--- src/rtl/tx_link_ctrl.sv ---
// -----------------------------------------------------------------------------
// tx_link_ctrl
//
// Single-lane JESD204B transmit link controller. This block sits between the
// transport layer and the 8b/10b encoder. It produces the octet stream for the
// encoder:
//   - CGS : K28.5 comma characters while the receiver holds SYNC~ low.
//   - ILAS: ILAS_MF multiframes of the initial lane alignment sequence.
//           /R/ opens each multiframe and /A/ closes it. The second multiframe
//           carries /Q/ followed by the 14 link configuration octets.
//   - DATA: user octets. The last octet of a frame is replaced by an alignment
//           character (/F/ or /A/) when it repeats the previous frame's last
//           octet.
// A free-running local multiframe counter (LMFC) keeps all transitions aligned
// to multiframe boundaries. A sustained low on SYNC~ while in DATA returns the
// link to CGS.
//
// Parameters
//   F            octets per frame (1..16)
//   K            frames per multiframe (F*K in 17..1024)
//   ILAS_MF      number of ILAS multiframes (>= 2)
//   SYNC_REQ_LEN consecutive low SYNC~ samples that form a resync request
//
// Ports
//   clk         character clock
//   rst         synchronous reset, active high
//   i_sync_n    SYNC~ from the receiver (already in the clk domain), low = CGS
//   i_data      user octet (HGFEDCBA)
//   i_k         user octet is a control character
//   i_ilas_cfg  14 ILAS configuration octets, octet n = bits [8n+7:8n]
//   o_user_rdy  user octet consumed this cycle (combinational, DATA only)
//   o_data      octet to the 8b/10b encoder (registered)
//   o_k         o_data is a control character (registered)
//   o_vld       o_data valid (registered, high in every cycle after reset)
//   o_state     link state of the octet on o_data: 0 CGS, 1 ILAS, 2 DATA
//   o_lmfc      high with the first octet of every local multiframe
// -----------------------------------------------------------------------------
module tx_link_ctrl #(
    parameter int F            = 2,
    parameter int K            = 16,
    parameter int ILAS_MF      = 4,
    parameter int SYNC_REQ_LEN = 5
) (
    input  logic         clk,
    input  logic         rst,
    input  logic         i_sync_n,
    input  logic [7:0]   i_data,
    input  logic         i_k,
    input  logic [111:0] i_ilas_cfg,
    output logic         o_user_rdy,
    output logic [7:0]   o_data,
    output logic         o_k,
    output logic         o_vld,
    output logic [1:0]   o_state,
    output logic         o_lmfc
);

    // ------------------------------------------------------------------
    // Derived widths and constants
    // ------------------------------------------------------------------
    localparam int MF_LEN = F * K;
    localparam int OW     = (F > 1) ? $clog2(F) : 1;
    localparam int FW     = (K > 1) ? $clog2(K) : 1;
    localparam int MW     = $clog2(MF_LEN);
    localparam int IW     = $clog2(ILAS_MF);
    localparam int SW     = $clog2(SYNC_REQ_LEN + 1);

    localparam logic [OW-1:0] OCT_LAST  = OW'(F - 1);
    localparam logic [FW-1:0] FRM_LAST  = FW'(K - 1);
    localparam logic [MW-1:0] M_LAST    = MW'(MF_LEN - 1);
    localparam logic [MW-1:0] F_M       = MW'(F);
    localparam logic [IW-1:0] ILAS_LAST = IW'(ILAS_MF - 1);
    localparam logic [SW-1:0] SYNC_LIM  = SW'(SYNC_REQ_LEN);

    // Link states (values are also the o_state encoding)
    localparam logic [1:0] ST_CGS  = 2'd0;
    localparam logic [1:0] ST_ILAS = 2'd1;
    localparam logic [1:0] ST_DATA = 2'd2;

    // Control characters
    localparam logic [7:0] K28_0 = 8'h1C;   // /R/ multiframe start (ILAS)
    localparam logic [7:0] K28_3 = 8'h7C;   // /A/ multiframe alignment
    localparam logic [7:0] K28_4 = 8'h9C;   // /Q/ config data follows
    localparam logic [7:0] K28_5 = 8'hBC;   // /K/ code group sync comma
    localparam logic [7:0] K28_7 = 8'hFC;   // /F/ frame alignment

    // ------------------------------------------------------------------
    // ILAS character at multiframe position m, returned as {k, octet}.
    // Positions other than the framing characters and the config block
    // carry the low byte of m as a ramp.
    // ------------------------------------------------------------------
    function automatic logic [8:0] ilas_char(
        input logic [MW-1:0] m,
        input logic          cfg_mf,
        input logic [111:0]  cfg
    );
        logic [8:0] r;
        logic [3:0] idx;
        r   = {1'b0, 8'(m)};
        idx = 4'(m - MW'(32'd2));
        if (m == {MW{1'b0}}) begin
            r = {1'b1, K28_0};
        end else if (m == M_LAST) begin
            r = {1'b1, K28_3};
        end else if (cfg_mf && (m == MW'(32'd1))) begin
            r = {1'b1, K28_4};
        end else if (cfg_mf && (m >= MW'(32'd2)) && (m <= MW'(32'd15))) begin
            r = {1'b0, cfg[{idx, 3'b000} +: 8]};
        end else begin
            r = {1'b0, 8'(m)};
        end
        return r;
    endfunction

    // ------------------------------------------------------------------
    // Internal signals
    // ------------------------------------------------------------------
    logic [OW-1:0] oct_r;
    logic [FW-1:0] frm_r;
    logic [MW-1:0] m_s;
    logic          frame_end_s;
    logic          mf_end_s;
    logic          mf_start_s;

    logic [1:0]    state_r;
    logic [1:0]    state_nxt_s;
    logic [IW-1:0] ilas_mf_r;

    logic [SW-1:0] sync_cnt_r;
    logic [SW-1:0] sync_cnt_nxt_s;
    logic          sync_req_s;

    logic [7:0]    prev_last_r;
    logic          prev_vld_r;

    logic [7:0]    data_nxt_s;
    logic          k_nxt_s;

    // ------------------------------------------------------------------
    // LMFC position decode
    // ------------------------------------------------------------------

    // Multiframe position and boundary flags from the octet/frame counters
    always_comb begin
        m_s         = (MW'(frm_r) * F_M) + MW'(oct_r);
        frame_end_s = (oct_r == OCT_LAST);
        mf_end_s    = frame_end_s && (frm_r == FRM_LAST);
        mf_start_s  = (oct_r == {OW{1'b0}}) && (frm_r == {FW{1'b0}});
    end

    // Free-running octet/frame counters; they run in every link state
    always_ff @(posedge clk) begin
        if (rst) begin
            oct_r <= {OW{1'b0}};
            frm_r <= {FW{1'b0}};
        end else if (frame_end_s) begin
            oct_r <= {OW{1'b0}};
            if (frm_r == FRM_LAST) begin
                frm_r <= {FW{1'b0}};
            end else begin
                frm_r <= frm_r + FW'(1'b1);
            end
        end else begin
            oct_r <= oct_r + OW'(1'b1);
            frm_r <= frm_r;
        end
    end

    // ------------------------------------------------------------------
    // SYNC~ low-run detector
    // ------------------------------------------------------------------

    // Saturating count of consecutive low SYNC~ samples including this one
    always_comb begin
        if (i_sync_n) begin
            sync_cnt_nxt_s = {SW{1'b0}};
        end else if (sync_cnt_r == SYNC_LIM) begin
            sync_cnt_nxt_s = SYNC_LIM;
        end else begin
            sync_cnt_nxt_s = sync_cnt_r + SW'(1'b1);
        end
        sync_req_s = (sync_cnt_nxt_s == SYNC_LIM);
    end

    // Low-run counter register
    always_ff @(posedge clk) begin
        if (rst) begin
            sync_cnt_r <= {SW{1'b0}};
        end else begin
            sync_cnt_r <= sync_cnt_nxt_s;
        end
    end

    // ------------------------------------------------------------------
    // Link state machine
    // ------------------------------------------------------------------

    // Next state. State changes are taken on the last octet of a
    // multiframe so that the new state starts exactly at m = 0; SYNC~
    // aborts take priority over those boundary transitions.
    always_comb begin
        case (state_r)
            ST_CGS: begin
                if (i_sync_n && mf_end_s) begin
                    state_nxt_s = ST_ILAS;
                end else begin
                    state_nxt_s = ST_CGS;
                end
            end
            ST_ILAS: begin
                if (!i_sync_n) begin
                    state_nxt_s = ST_CGS;
                end else if (mf_end_s && (ilas_mf_r == ILAS_LAST)) begin
                    state_nxt_s = ST_DATA;
                end else begin
                    state_nxt_s = ST_ILAS;
                end
            end
            ST_DATA: begin
                if (sync_req_s) begin
                    state_nxt_s = ST_CGS;
                end else begin
                    state_nxt_s = ST_DATA;
                end
            end
            default: begin
                state_nxt_s = ST_CGS;
            end
        endcase
    end

    // State register
    always_ff @(posedge clk) begin
        if (rst) begin
            state_r <= ST_CGS;
        end else begin
            state_r <= state_nxt_s;
        end
    end

    // ILAS multiframe index; held at zero outside ILAS so each ILAS
    // attempt starts from its first multiframe
    always_ff @(posedge clk) begin
        if (rst) begin
            ilas_mf_r <= {IW{1'b0}};
        end else if (state_r != ST_ILAS) begin
            ilas_mf_r <= {IW{1'b0}};
        end else if (mf_end_s) begin
            ilas_mf_r <= ilas_mf_r + IW'(1'b1);
        end else begin
            ilas_mf_r <= ilas_mf_r;
        end
    end

    // ------------------------------------------------------------------
    // Alignment character replacement history
    // ------------------------------------------------------------------

    // Original last octet of the previous DATA frame. The valid flag is
    // dropped outside DATA so the first frame after ILAS is never replaced.
    always_ff @(posedge clk) begin
        if (rst) begin
            prev_last_r <= 8'h00;
            prev_vld_r  <= 1'b0;
        end else if ((state_r == ST_DATA) && frame_end_s) begin
            prev_last_r <= i_data;
            prev_vld_r  <= 1'b1;
        end else if (state_r != ST_DATA) begin
            prev_last_r <= prev_last_r;
            prev_vld_r  <= 1'b0;
        end else begin
            prev_last_r <= prev_last_r;
            prev_vld_r  <= prev_vld_r;
        end
    end

    // ------------------------------------------------------------------
    // Output octet selection
    // ------------------------------------------------------------------

    // Octet for the current state and multiframe position
    always_comb begin
        data_nxt_s = K28_5;
        k_nxt_s    = 1'b1;
        case (state_r)
            ST_CGS: begin
                data_nxt_s = K28_5;
                k_nxt_s    = 1'b1;
            end
            ST_ILAS: begin
                {k_nxt_s, data_nxt_s} = ilas_char(m_s, (ilas_mf_r == IW'(1'b1)), i_ilas_cfg);
            end
            ST_DATA: begin
                if (frame_end_s && !i_k && prev_vld_r && (i_data == prev_last_r)) begin
                    if (mf_end_s) begin
                        data_nxt_s = K28_3;
                    end else begin
                        data_nxt_s = K28_7;
                    end
                    k_nxt_s = 1'b1;
                end else begin
                    data_nxt_s = i_data;
                    k_nxt_s    = i_k;
                end
            end
            default: begin
                data_nxt_s = K28_5;
                k_nxt_s    = 1'b1;
            end
        endcase
    end

    // Registered encoder-side outputs; o_state reports the state that
    // produced the octet currently on o_data
    always_ff @(posedge clk) begin
        if (rst) begin
            o_data  <= 8'h00;
            o_k     <= 1'b0;
            o_vld   <= 1'b0;
            o_state <= ST_CGS;
            o_lmfc  <= 1'b0;
        end else begin
            o_data  <= data_nxt_s;
            o_k     <= k_nxt_s;
            o_vld   <= 1'b1;
            o_state <= state_r;
            o_lmfc  <= mf_start_s;
        end
    end

    // User octets are accepted only while the link is in DATA
    assign o_user_rdy = (state_r == ST_DATA);

endmodule
--- config.mk ---
export PLATFORM = ihp-sg13g2
export DESIGN_NAME = tx_link_ctrl
export DESIGN_NICKNAME = d
export VERILOG_FILES = /design/src/rtl/tx_link_ctrl.sv
export SDC_FILE = /design/constraint.sdc
export NUM_CORES = 1
export LEC_CHECK = 0
export BUFFER_PORTS_ARGS = -buffer_cell sg13g2_buf_2
export CAP_MARGIN = 20
export CORE_ASPECT_RATIO = 1.4
export CORE_UTILIZATION = 55
export CTS_CLUSTER_SIZE = 4
export DETAILED_ROUTE_END_ITERATION = 16
export PLACE_DENSITY_LB_ADDON = 0.12
export SYNTH_ARGS = -nofsm -noshare
export SYNTH_HDL_FRONTEND = slang
export SYNTH_SLANG_ARGS = --single-unit
--- constraint.sdc ---
create_clock -name clk -period 1.8 [get_ports clk]
set_input_delay 0.36 -clock clk [delete_from_list [all_inputs] [get_ports clk]]
set_output_delay 0.36 -clock clk [all_outputs]
set_load 0.01 [all_outputs]
==> results of run 1 <==
## layout by cell type, fill, tap and decap left out, drive strengths merged, types with 4 or more instances in the layout
cell type,n
nor4,7
nor2,25
buf,181
mux4,9
a22oi,7
tiehi,34
dfrbpq,34
a21oi,27
mux2,26
o21ai,27
nor3,18
nand4,4
nor2b,11
a221oi,15
nand3,8
xnor2,11
nand2,30
and2,5
a21o,4
nand2b,25
inv,26
## final timing paths
check,endpoint,depth (start not counted)
worst max-delay path,o_data[1],8
worst min-delay path,sync_cnt_r[0],1
worst max register to register,o_data[1],8
worst min register to register,sync_cnt_r[0],1
## worst max-delay path, stage by stage (launching register included)
cell             delay [ps]
sg13g2_dfrbpq_1         200
sg13g2_buf_2            130
sg13g2_buf_1            180
sg13g2_buf_1            190
sg13g2_mux2_1           190
sg13g2_a22oi_1           90
sg13g2_a21o_1           130
sg13g2_o21ai_1           70
sg13g2_a21o_1           120
## cells by family (layout without fill, tap and decap cells)
logic type      Yosys count  count (layout)  share of synthesized area
simple gates            146             146                      0.240
compound gates           80              80                      0.151
buf+inv                  50             207                      0.123
mux                      35              35                      0.148
flops                    34              34                      0.301
xor+xnor                 14              14                     0.0367
other cells               1              34                    0.00131
## synth_stat cells (3+ instances only)
master / number / area share
sg13g2_nand2_1: 29 / 0.038
sg13g2_buf_4: 5 / 0.013
sg13g2_nor3_1: 17 / 0.028
sg13g2_o21ai_1: 27 / 0.044
sg13g2_nand3b_1: 3 / 0.0069
sg13g2_buf_8: 16 / 0.068
sg13g2_a22oi_1: 7 / 0.014
sg13g2_nand4_1: 4 / 0.0079
sg13g2_nand2b_1: 25 / 0.041
sg13g2_nor4_1: 6 / 0.012
sg13g2_and2_1: 5 / 0.0082
sg13g2_xnor2_1: 11 / 0.029
sg13g2_xor2_1: 3 / 0.0079
sg13g2_dfrbpq_1: 34 / 0.30
sg13g2_mux4_1: 9 / 0.062
sg13g2_or3_1: 3 / 0.0069
sg13g2_a21oi_1: 27 / 0.044
sg13g2_buf_2: 7 / 0.011
sg13g2_a21o_1: 4 / 0.0092
sg13g2_inv_1: 18 / 0.018
sg13g2_nor2_2: 3 / 0.0059
sg13g2_a221oi_1: 15 / 0.039
sg13g2_nor2b_1: 10 / 0.016
sg13g2_nor2_1: 22 / 0.029
sg13g2_mux2_2: 4 / 0.014
sg13g2_mux2_1: 22 / 0.072
sg13g2_nand3_1: 8 / 0.013
## per-layer routing
metal | vias up | GRT usage | share of wire
Metal4 | 2 | 0.00276 | 0.040
Metal5 | - | 0 | 0.00029
Metal1 | 1661 | - | -
Metal2 | 1409 | 0.251 | 0.50
Metal3 | 86 | 0.166 | 0.46
## flip-flops by register name, summed over array words and instances, names as in the netlist
| register | flops |
|---|---|
| o_data | 8 |
| prev_last_r | 8 |
| frm_r | 4 |
| sync_cnt_r | 3 |
| ilas_mf_r | 2 |
| o_state | 2 |
| state_r | 2 |
| frame_end_s | 1 |
| o_k | 1 |
| o_lmfc | 1 |
| o_vld | 1 |
| prev_vld_r | 1 |
## area by class of cell
cell class	count	area, um2
tie cells	34	247
flip-flops and latches	34	1670
repair buffers	172	1510
inverters	20	112
fillers	519	3010
multi-input cells	275	3190
clock inverters	6	32.7
clock buffers	9	131
## power breakdown
group	switching (mW)	internal, mW	total, mW
Sequential	0.00541	1.03	1.04
Clock	0.180	0.193	0.373
Combinational	0.157	0.190	0.348
==> metrics.log, run 1 <==
INFO  metric worst_hold_path_type = reg -> reg
INFO  metric r2r-start = frame_end_s
INFO  metric pwr_density_cell = 255 nW/um2
INFO  metric wl_per_cell = 24.9 um
INFO  metric whs = 288 ps
INFO  metric metal2_wire_length = 6850 um
INFO  metric die_width = 120 um
INFO  metric cp_data_arrival_time = 1520 ps
INFO  metric cts_tree = done
INFO  metric grtUsageTotal = 0.103
INFO  metric share_of_synthesized_area_occupied_by_flip_flops_and_latches = 0.301
INFO  metric area_growth = 24.3%
INFO  metric setup_repair_after_global_routing_missed_its_margin = false
INFO  metric global_route_wire_length_before_repair = 21100 um
INFO  metric holdCritStartpoint = sync_cnt_r[0]
INFO  metric fmaxAchievable = 708 MHz
INFO  metric fin_nets = 670
INFO  metric final_max_slew_viol_count = 0
INFO  metric antenna_cells_inserted = 0
INFO  metric port_buffers = 137
INFO  metric die_area = 18400 um2
INFO  metric firstDrtPassIters = 4
INFO  metric post_synth_instance_area = 5540 um2
INFO  metric clockBufferDepth = 2
INFO  metric worst_ir_drop_vdd = 0.00348 V
INFO  metric post_synth_inst_count = 360
INFO  metric tritoncts_num_sinks = 34
INFO  metric post_cts.repair.setup_buffers = 0
INFO  metric num_rows = 31
INFO  metric tapcell.inserted = 0
INFO  metric synthFlopType = sg13g2_dfrbpq_1
INFO  metric setup_viol_count_final = 0
INFO  metric h-tree-depth = 3
INFO  metric route.detailed.drc = 0
INFO  metric number_of_hold_buffers_added_after_cts = 0
INFO  metric placedInstanceArea = 6720 um2
INFO  metric placed_cells_incl_taps = 535
INFO  metric finalPower = 1.76 mW
INFO  metric hold_violations = 0
INFO  metric fin_setup_tns = 0 ps
INFO  metric detail_route.iter0.violations = 242
INFO  metric max_cap_violations = 0
INFO  metric final_critical_path_setup_slack = 388 ps
INFO  metric clock_latency = 220 ps
INFO  metric initial_core_util = 0.560
INFO  metric end_kind = flip-flop
INFO  metric status = finished, final reports clean
INFO  metric fanout_violations = 0
INFO  metric timing.critical_path.from = frame_end_s
INFO  metric criticalPathCategory = reg -> reg
INFO  metric yosys.cell_types.count = 40
INFO  metric worst_setup_slack_post_dpl = 403 ps
INFO  metric synth-seq-cells = 34
INFO  metric floorplan.io_pins = 138
INFO  metric wl_metal4 = 553 um
INFO  metric coreArea = 9900 um2
INFO  metric route.detailed.vias_per_inst = 5.74
INFO  metric global_route.overflow_total = 0
INFO  metric route.metal3.wl = 6310 um
INFO  metric yosys_warnings = 1
INFO  metric finish.utilization = 0.696
INFO  metric worst_setup_path_start_kind = flip-flop
INFO  metric part_of_the_cycle_the_worst_path_needs = 0.784
INFO  metric cp_max_fo = 8
INFO  metric dieHeight = 154 um
INFO  metric final-instance-count-excl-fill = 550
INFO  metric total_leakage_power = 220 nW
INFO  metric post_synth.cell_area_avg = 15.4 um2
INFO  metric post_cts_resized = 0
INFO  metric required = 1910 ps
INFO  metric fin_skew = 7.13 ps
INFO  metric first_global_vias = 3333
INFO  metric detailedPlacementHpwl = 11800 um
INFO  metric fin_crit = 1410 ps
INFO  metric path_clk_slew = 40 ps
INFO  metric maximum_number_of_pins_on_one_net_before_global_route_repair = 9
INFO  metric slew_headroom = 0.859
INFO  metric place_congestion = 0.619
INFO  metric wl = 13700 um
INFO  metric timing.reg2reg.setup_slack = 390 ps
INFO  metric worst-slew-pin-transition = 354 ps
INFO  metric drtAntennaViolNets = 0
INFO  metric via_count = 3158
INFO  metric grt_antenna_before_repair = 0
INFO  metric finish.instance_area = 6890 um2
INFO  metric clock_tree.root_cell = sg13g2_buf_4
INFO  metric cts_buffers = 9
INFO  metric drive_above_1_share = 0.302
(Power assumes the default switching activity.)
==> run 2, diff against run 1 <==
--- a/config.mk
+++ b/config.mk
@@ -8,7 +8,7 @@
 export BUFFER_PORTS_ARGS = -buffer_cell sg13g2_buf_2
 export CAP_MARGIN = 20
 export CORE_ASPECT_RATIO = 1.4
-export CORE_UTILIZATION = 55
+export CORE_UTILIZATION = 52
 export CTS_CLUSTER_SIZE = 4
 export DETAILED_ROUTE_END_ITERATION = 16
 export PLACE_DENSITY_LB_ADDON = 0.12
==> constraint.sdc (replaced) <==
create_clock -name clk -period 1.4 [get_ports clk]
set_input_delay 0.28 -clock clk [delete_from_list [all_inputs] [get_ports clk]]
set_output_delay 0.28 -clock clk [all_outputs]
set_load 0.01 [all_outputs]
==> metrics.log, run 2 (same netlist as run 1, synthesis figures left out) <==
INFO  metric route.detailed.drc = 0 (unchanged)
INFO  metric global_route_wire_length_before_repair = 21400 um (+1.7%)
INFO  metric path_clk_slew = 40 ps (about the same)
INFO  metric worst_setup_slack_post_dpl = 59.5 ps (-343 ps)
INFO  metric die_width = 122 um (+2.0%)
INFO  metric global_route.overflow_total = 0 (unchanged)
INFO  metric worst_path_dominant_cell_family = compound AO/OA/AOI/OAI gates
INFO  metric worst_hold_path_type = in -> reg
INFO  metric final_cell_mix = sg13g2_buf_2 (147), sg13g2_dfrbpq_1 (34), sg13g2_tiehi (34), sg13g2_nand2_1 (29), sg13g2_buf_1 (28)
INFO  metric reg.largest.list = o_data (8), prev_last_r (8), frm_r (4)
INFO  metric maximum_number_of_pins_on_one_net_before_global_route_repair = 9 (unchanged)
INFO  metric route.detailed.vias_per_inst = 5.77 (+0.55%)
INFO  metric fin_skew = 4.37 ps (-2.76 ps)
INFO  metric cts_buffers = 9 (unchanged)
INFO  metric fmaxAchievable = 787 MHz (+11%)
INFO  metric max_cap_violations = 0 (unchanged)
INFO  metric timing.critical_path.from = frm_r[1]
INFO  metric setup_viol_count_final = 0 (unchanged)
INFO  metric worst_setup_path_start_kind = flip-flop
INFO  metric fin_setup_tns = 0 ps (unchanged)
INFO  metric end_kind = flip-flop
INFO  metric worst_ir_drop_vdd = 0.00425 V (+22%)
INFO  metric worstSetupPathDepth = 6 (-2)
INFO  metric clock_latency = 220 ps (about the same)
INFO  metric port_buffers = 137 (unchanged)
INFO  metric initial_core_util = 0.544 (-0.0155)
INFO  metric pwr_density_cell = 326 nW/um2 (+28%)
INFO  metric whs = 250 ps (-37.3 ps)
INFO  metric final_critical_path_setup_slack = 129 ps (-259 ps)
INFO  metric placedInstanceArea = 6790 um2 (+1.1%)
INFO  metric status = finished, final reports clean
INFO  metric criticalPathCategory = reg -> reg
INFO  metric placed_cells_incl_taps = 541 (+1.1%)
INFO  metric setup_repair_after_global_routing_missed_its_margin = false
INFO  metric drive_above_1_share = 0.315 (+0.0129)
INFO  metric num_rows = 31 (unchanged)
INFO  metric fin_nets = 676 (+0.90%)
INFO  metric fin_crit = 1270 ps (-141 ps)
INFO  metric cp_data_arrival_time = 1350 ps (-170 ps)
INFO  metric cp_max_fo = 8 (unchanged)
INFO  metric cts_tree = done
INFO  metric timing_endpoint_of_the_critical_path = o_data[7]
INFO  metric wl = 14100 um (+2.7%)
INFO  metric post_cts.repair.setup_buffers = 0 (unchanged)
INFO  metric via_count = 3210 (+1.6%)
INFO  metric part_of_the_cycle_the_worst_path_needs = 0.908 (+0.124)
INFO  metric tapcell.inserted = 0 (unchanged)
INFO  metric final-instance-count-excl-fill = 556 (+1.1%)
INFO  metric worst-r2r-cell-count = 6 (-2)
INFO  metric worst-slew-pin-transition = 257 ps (-96.9 ps)
INFO  metric place_congestion = 0.642 (+3.8%)
INFO  metric worst_path_largest_cell_delay = 230 ps (+30 ps)
INFO  metric tritoncts_num_sinks = 34 (unchanged)
INFO  metric crit_path_top_delay_cell = sg13g2_dfrbpq_1
INFO  metric floorplan.io_pins = 138 (unchanged)
INFO  metric firstDrtPassIters = 4 (unchanged)
INFO  metric hold_violations = 0 (unchanged)
INFO  metric h-tree-depth = 3 (unchanged)
INFO  metric first_global_vias = 3333 (unchanged)
INFO  metric r2r-start = frm_r[1]
INFO  metric dieHeight = 157 um (+2.2%)
INFO  metric timing.reg2reg.setup_slack = 130 ps (-260 ps)
INFO  metric detailedPlacementHpwl = 12100 um (+3.1%)
INFO  metric finish.instance_area = 6970 um2 (+1.2%)
INFO  metric total_leakage_power = 228 nW (+3.6%)
INFO  metric clock_tree.root_cell = sg13g2_buf_4
INFO  metric required = 1480 ps (-430 ps)
INFO  metric wl_per_cell = 25.3 um (+1.6%)
INFO  metric fanout_violations = 0 (unchanged)
INFO  metric grtUsageTotal = 0.102 (-0.000932)
INFO  metric slew_headroom = 0.898 (+0.0386)
INFO  metric coreArea = 10200 um2 (+2.8%)
INFO  metric clockBufferDepth = 2 (unchanged)
INFO  metric number_of_filler_instances_in_the_final_layout = 578 (+11%)
INFO  metric final_max_slew_viol_count = 0 (unchanged)
INFO  metric detail_route.iter0.violations = 200 (-17%)
INFO  metric critical_path_cell_by_cell = buf_2 > nor2b_1 > buf_1 > a221oi_1 > o21ai_1 > a221oi_1
INFO  metric antenna_cells_inserted = 0 (unchanged)
INFO  metric die_area = 19200 um2 (+4.3%)
INFO  metric critPathBufInv = 2 (-1)
INFO  metric crit_path_frequent_cell = sg13g2_a221oi_1
INFO  metric grt_antenna_before_repair = 0 (unchanged)
INFO  metric r2r-end = o_data[7]
INFO  metric area_growth = 25.7%
INFO  metric layout_commonest_cell = sg13g2_buf_2
INFO  metric drtAntennaViolNets = 0 (unchanged)
## run 2: stage by stage
step	util	power, mW
after floorplan	-	1.64
after global placement	0.667	1.79
after detailed placement	0.667	1.80
after CTS	0.683	2.28
after global routing	0.684	2.37
final	0.684	2.27
## run 2: how the worst min path moves through the flow
stage	from	endpoint	slack, ps	depth (start not counted)
floorplan	sync_cnt_r[0]	sync_cnt_r[0]	260	1
global placement	sync_cnt_r[0]	sync_cnt_r[0]	280	1
detailed placement	sync_cnt_r[0]	sync_cnt_r[0]	280	1
CTS	i_data[1]	prev_last_r[1]	240	3
global route	i_data[1]	prev_last_r[1]	230	3
finish	rst	frm_r[3]	250	2
## run 2: what timing repair did
action | 4_1_cts | 5_1_grt
endpoints found under the setup margin | 0 | 2
hold buffers | 0 | 0
resized for setup | 0 | 2
## run 2: power by group
part	switching, mW	internal, mW	total, mW
Clock	0.232	0.248	0.480
Sequential	0.00828	1.33	1.34
Combinational	0.206	0.251	0.457
## run 2: area by class of cell
| class | instances | area, um2 | area share |
|---|---|---|---|
| multi-input cells | 275 | 3190 | 0.458 |
| flip-flops and latches | 34 | 1670 | 0.239 |
| repair buffers | 178 | 1590 | 0.228 |
| tie cells | 34 | 247 | 0.0354 |
| clock buffers | 9 | 131 | 0.0188 |
| inverters | 20 | 112 | 0.0162 |
| clock inverters | 6 | 32.7 | 0.00469 |
## run 2: routing by layer
metal	vias up	track usage	routed length, um
Metal1	1666	-	-
Metal2	1442	0.262	7490
Metal3	102	0.155	6090
Metal4	0	0.000241	503
Metal5	-	0	0
==> run 3, diff against run 2 <==
--- a/config.mk
+++ b/config.mk
@@ -11,6 +11,7 @@
 export CORE_UTILIZATION = 52
 export CTS_CLUSTER_SIZE = 4
 export DETAILED_ROUTE_END_ITERATION = 16
+export HOLD_SLACK_MARGIN = 0.02
 export PLACE_DENSITY_LB_ADDON = 0.12
 export SYNTH_ARGS = -nofsm -noshare
 export SYNTH_HDL_FRONTEND = slang
==> constraint.sdc (replaced) <==
create_clock -name clk -period 1.39 [get_ports clk]
set_input_delay 0.278 -clock clk [delete_from_list [all_inputs] [get_ports clk]]
set_output_delay 0.278 -clock clk [all_outputs]
set_load 0.01 [all_outputs]
==> metrics.log, run 3 (same netlist as run 1, synthesis figures left out) <==
INFO  metric status = finished, final reports clean
INFO  metric holdCritStartpoint = rst
INFO  metric drive_above_1_share = 0.314 (-0.00123)
INFO  metric grt_antenna_before_repair = 0 (unchanged)
INFO  metric num_rows = 31 (unchanged)
INFO  metric placedInstanceArea = 6810 um2 (+0.21%)
INFO  metric route.detailed.drc = 0 (unchanged)
INFO  metric placed_cells_incl_taps = 540 (-0.18%)
INFO  metric clockBufferDepth = 2 (unchanged)
INFO  metric detail_route.iter0.violations = 170 (-15%)
INFO  metric fanout_violations = 0 (unchanged)
INFO  metric first_global_vias = 3270 (-1.9%)
INFO  metric antenna_cells_inserted = 0 (unchanged)
INFO  metric detailedPlacementHpwl = 12000 um (-1.2%)
INFO  metric finish.instance_area = 6970 um2 (+0.13%)
INFO  metric min_delay_worst_endpoint = ilas_mf_r[1]
INFO  metric area_growth = 25.9%
INFO  metric drtAntennaViolNets = 0 (unchanged)
INFO  metric coreArea = 10200 um2 (unchanged)
INFO  metric wl = 14000 um (-0.50%)
INFO  metric worst_ir_drop_vdd = 0.00583 V (+37%)
INFO  metric die_width = 122 um (unchanged)
INFO  metric port_buffers = 137 (unchanged)
INFO  metric floorplan.io_pins = 138 (unchanged)
INFO  metric grtUsageTotal = 0.0999 (-0.00188)
INFO  metric path_clk_slew = 40 ps (about the same)
INFO  metric global_route_wire_length_before_repair = 21200 um (-1.0%)
INFO  metric worst_setup_slack_post_dpl = 54.7 ps (-4.87 ps)
INFO  metric cts_buffers = 9 (unchanged)
INFO  metric setup_viol_count_final = 0 (unchanged)
INFO  metric number_of_filler_instances_in_the_final_layout = 536 (-7.3%)
INFO  metric cp_max_fo = 8 (unchanged)
INFO  metric cp_data_arrival_time = 1400 ps (+50 ps)
INFO  metric initial_core_util = 0.544 (unchanged)
INFO  metric max_cap_violations = 0 (unchanged)
INFO  metric layout_commonest_cell = sg13g2_buf_2
INFO  metric r2r-end = o_data[0]
INFO  metric reg.largest.list = o_data (8), prev_last_r (8), frm_r (4)
INFO  metric worst-slew-pin-transition = 270 ps (+13.1 ps)
INFO  metric firstDrtPassIters = 4 (unchanged)
INFO  metric multi_input_area = 3190 um2 (about the same)
INFO  metric worst_path_largest_cell_delay = 270 ps (+40 ps)
INFO  metric part_of_the_cycle_the_worst_path_needs = 0.927 (+0.0193)
INFO  metric cts_tree = done
INFO  metric crit_path_top_delay_cell = sg13g2_dfrbpq_1
INFO  metric hold_violations = 0 (unchanged)
INFO  metric tapcell.inserted = 0 (unchanged)
INFO  metric ff_latch_area = 1670 um2 (unchanged)
INFO  metric place_congestion = 0.598 (-6.9%)
INFO  metric dieHeight = 157 um (unchanged)
INFO  metric total_leakage_power = 234 nW (+2.7%)
INFO  metric route.detailed.vias_per_inst = 5.61 (-2.9%)
INFO  metric fin_crit = 1290 ps (+17.7 ps)
INFO  metric pwr_density_cell = 329 nW/um2 (+0.74%)
INFO  metric crit_path_frequent_cell = sg13g2_buf_1
INFO  metric maximum_number_of_pins_on_one_net_before_global_route_repair = 9 (unchanged)
INFO  metric number_of_hold_buffers_added_after_cts = 0 (unchanged)
INFO  metric critical_path_cell_by_cell = buf_1 > buf_1 > mux2_1 > a22oi_1 > nand2b_1 > a21oi_1 > a21o_1
INFO  metric timing.reg2reg.setup_slack = 100 ps (-30 ps)
INFO  metric required = 1500 ps (+20 ps)
INFO  metric final_max_slew_viol_count = 0 (unchanged)
INFO  metric fmaxAchievable = 776 MHz (-1.4%)
INFO  metric slew_headroom = 0.892 (-0.00522)
INFO  metric worst-r2r-cell-count = 7 (+1)
INFO  metric global_route.overflow_total = 0 (unchanged)
INFO  metric worst_setup_path_start_kind = flip-flop
INFO  metric timing.hold.worst_path_depth = 2 (unchanged)
INFO  metric fin_nets = 675 (-0.15%)
INFO  metric die_area = 19200 um2 (unchanged)
INFO  metric fin_skew = 5.10 ps (+0.725 ps)
INFO  metric worst_hold_path_type = in -> reg
INFO  metric r2r-start = frm_r[1]
INFO  metric clock_tree.root_cell = sg13g2_buf_4
INFO  metric final_cell_mix = sg13g2_buf_2 (145), sg13g2_dfrbpq_1 (34), sg13g2_tiehi (34), sg13g2_nand2_1 (29), sg13g2_buf_1 (29)
INFO  metric criticalPathCategory = reg -> reg
INFO  metric tritoncts_num_sinks = 34 (unchanged)
INFO  metric final_critical_path_setup_slack = 101 ps (-27.7 ps)
INFO  metric final-instance-count-excl-fill = 555 (-0.18%)
INFO  metric setup_repair_after_global_routing_missed_its_margin = false
INFO  metric fin_setup_tns = 0 ps (unchanged)
INFO  metric via_count = 3111 (-3.1%)
INFO  metric wl_per_cell = 25.2 um (-0.32%)
INFO  metric end_kind = flip-flop
INFO  metric clock_latency = 220 ps (about the same)
INFO  metric h-tree-depth = 3 (unchanged)
-- run 3: cell types whose count changed in the layout (fill, tap and decap cells not counted), sizes merged --
cell  previous run  this run
buf            187       186
-- run 3: how the worst max path moves through the flow --
stage / start / endpoint / slack [ps] / cells past startpoint
floorplan: i_data[4] / o_data[7] / 270 / 5
global placement: i_data[5] / o_data[7] / 110 / 6
detailed placement: i_data[4] / o_data[7] / 50 / 6
CTS: frm_r[1] / state_r[1] / 110 / 6
global route: frm_r[1] / o_data[5] / 10 / 6
finish: frm_r[1] / o_data[0] / 100 / 7
-- run 3: layout make-up --
class                      count  share of cell area
clock buffer                   9              0.0187
clock inverter                 6             0.00468
inverter                      20              0.0161
multi-input combinational    275               0.457
sequential                    34               0.239
tie                           34              0.0354
timing repair buffer         177               0.229
-- run 3: worst max-delay path: cells and delay by family (launching register included) --
| family | cells | cell delay, ps |
|---|---|---|
| compound gates | 3 | 290 |
| buf+inv | 2 | 350 |
| flops | 1 | 270 |
| mux | 1 | 170 |
| simple gates | 1 | 90 |
-- run 3: through the flow --
stage	utilization	power [mW]	hold slack (ps)
4_1_cts	0.685	2.30	222
3_5_place_dp	0.669	1.81	282
6_report	0.685	2.29	235
3_3_place_gp	0.669	1.81	280
2_1_floorplan	-	1.65	260
5_1_grt	0.685	2.38	214
-- run 3: report_power, final --
group	total, mW	internal [mW]	switching, mW
combinational	0.461	0.257	0.204
clock	0.485	0.250	0.236
sequential	1.35	1.34	0.00948
-- run 3: metal layers --
layer	vias to the layer above	global-route usage	wire length, um
Metal3	76	0.154	6010
Metal4	2	0.00265	460
Metal2	1368	0.252	7520
Metal5	-	0	18
Metal1	1665	-	-
-- run 3: timing repair --
action                     4_1_cts  5_1_grt
setup buffers                    0        0
hold endpoints to repair         0        0
setup endpoints to repair        0        1
resized for setup                0        1
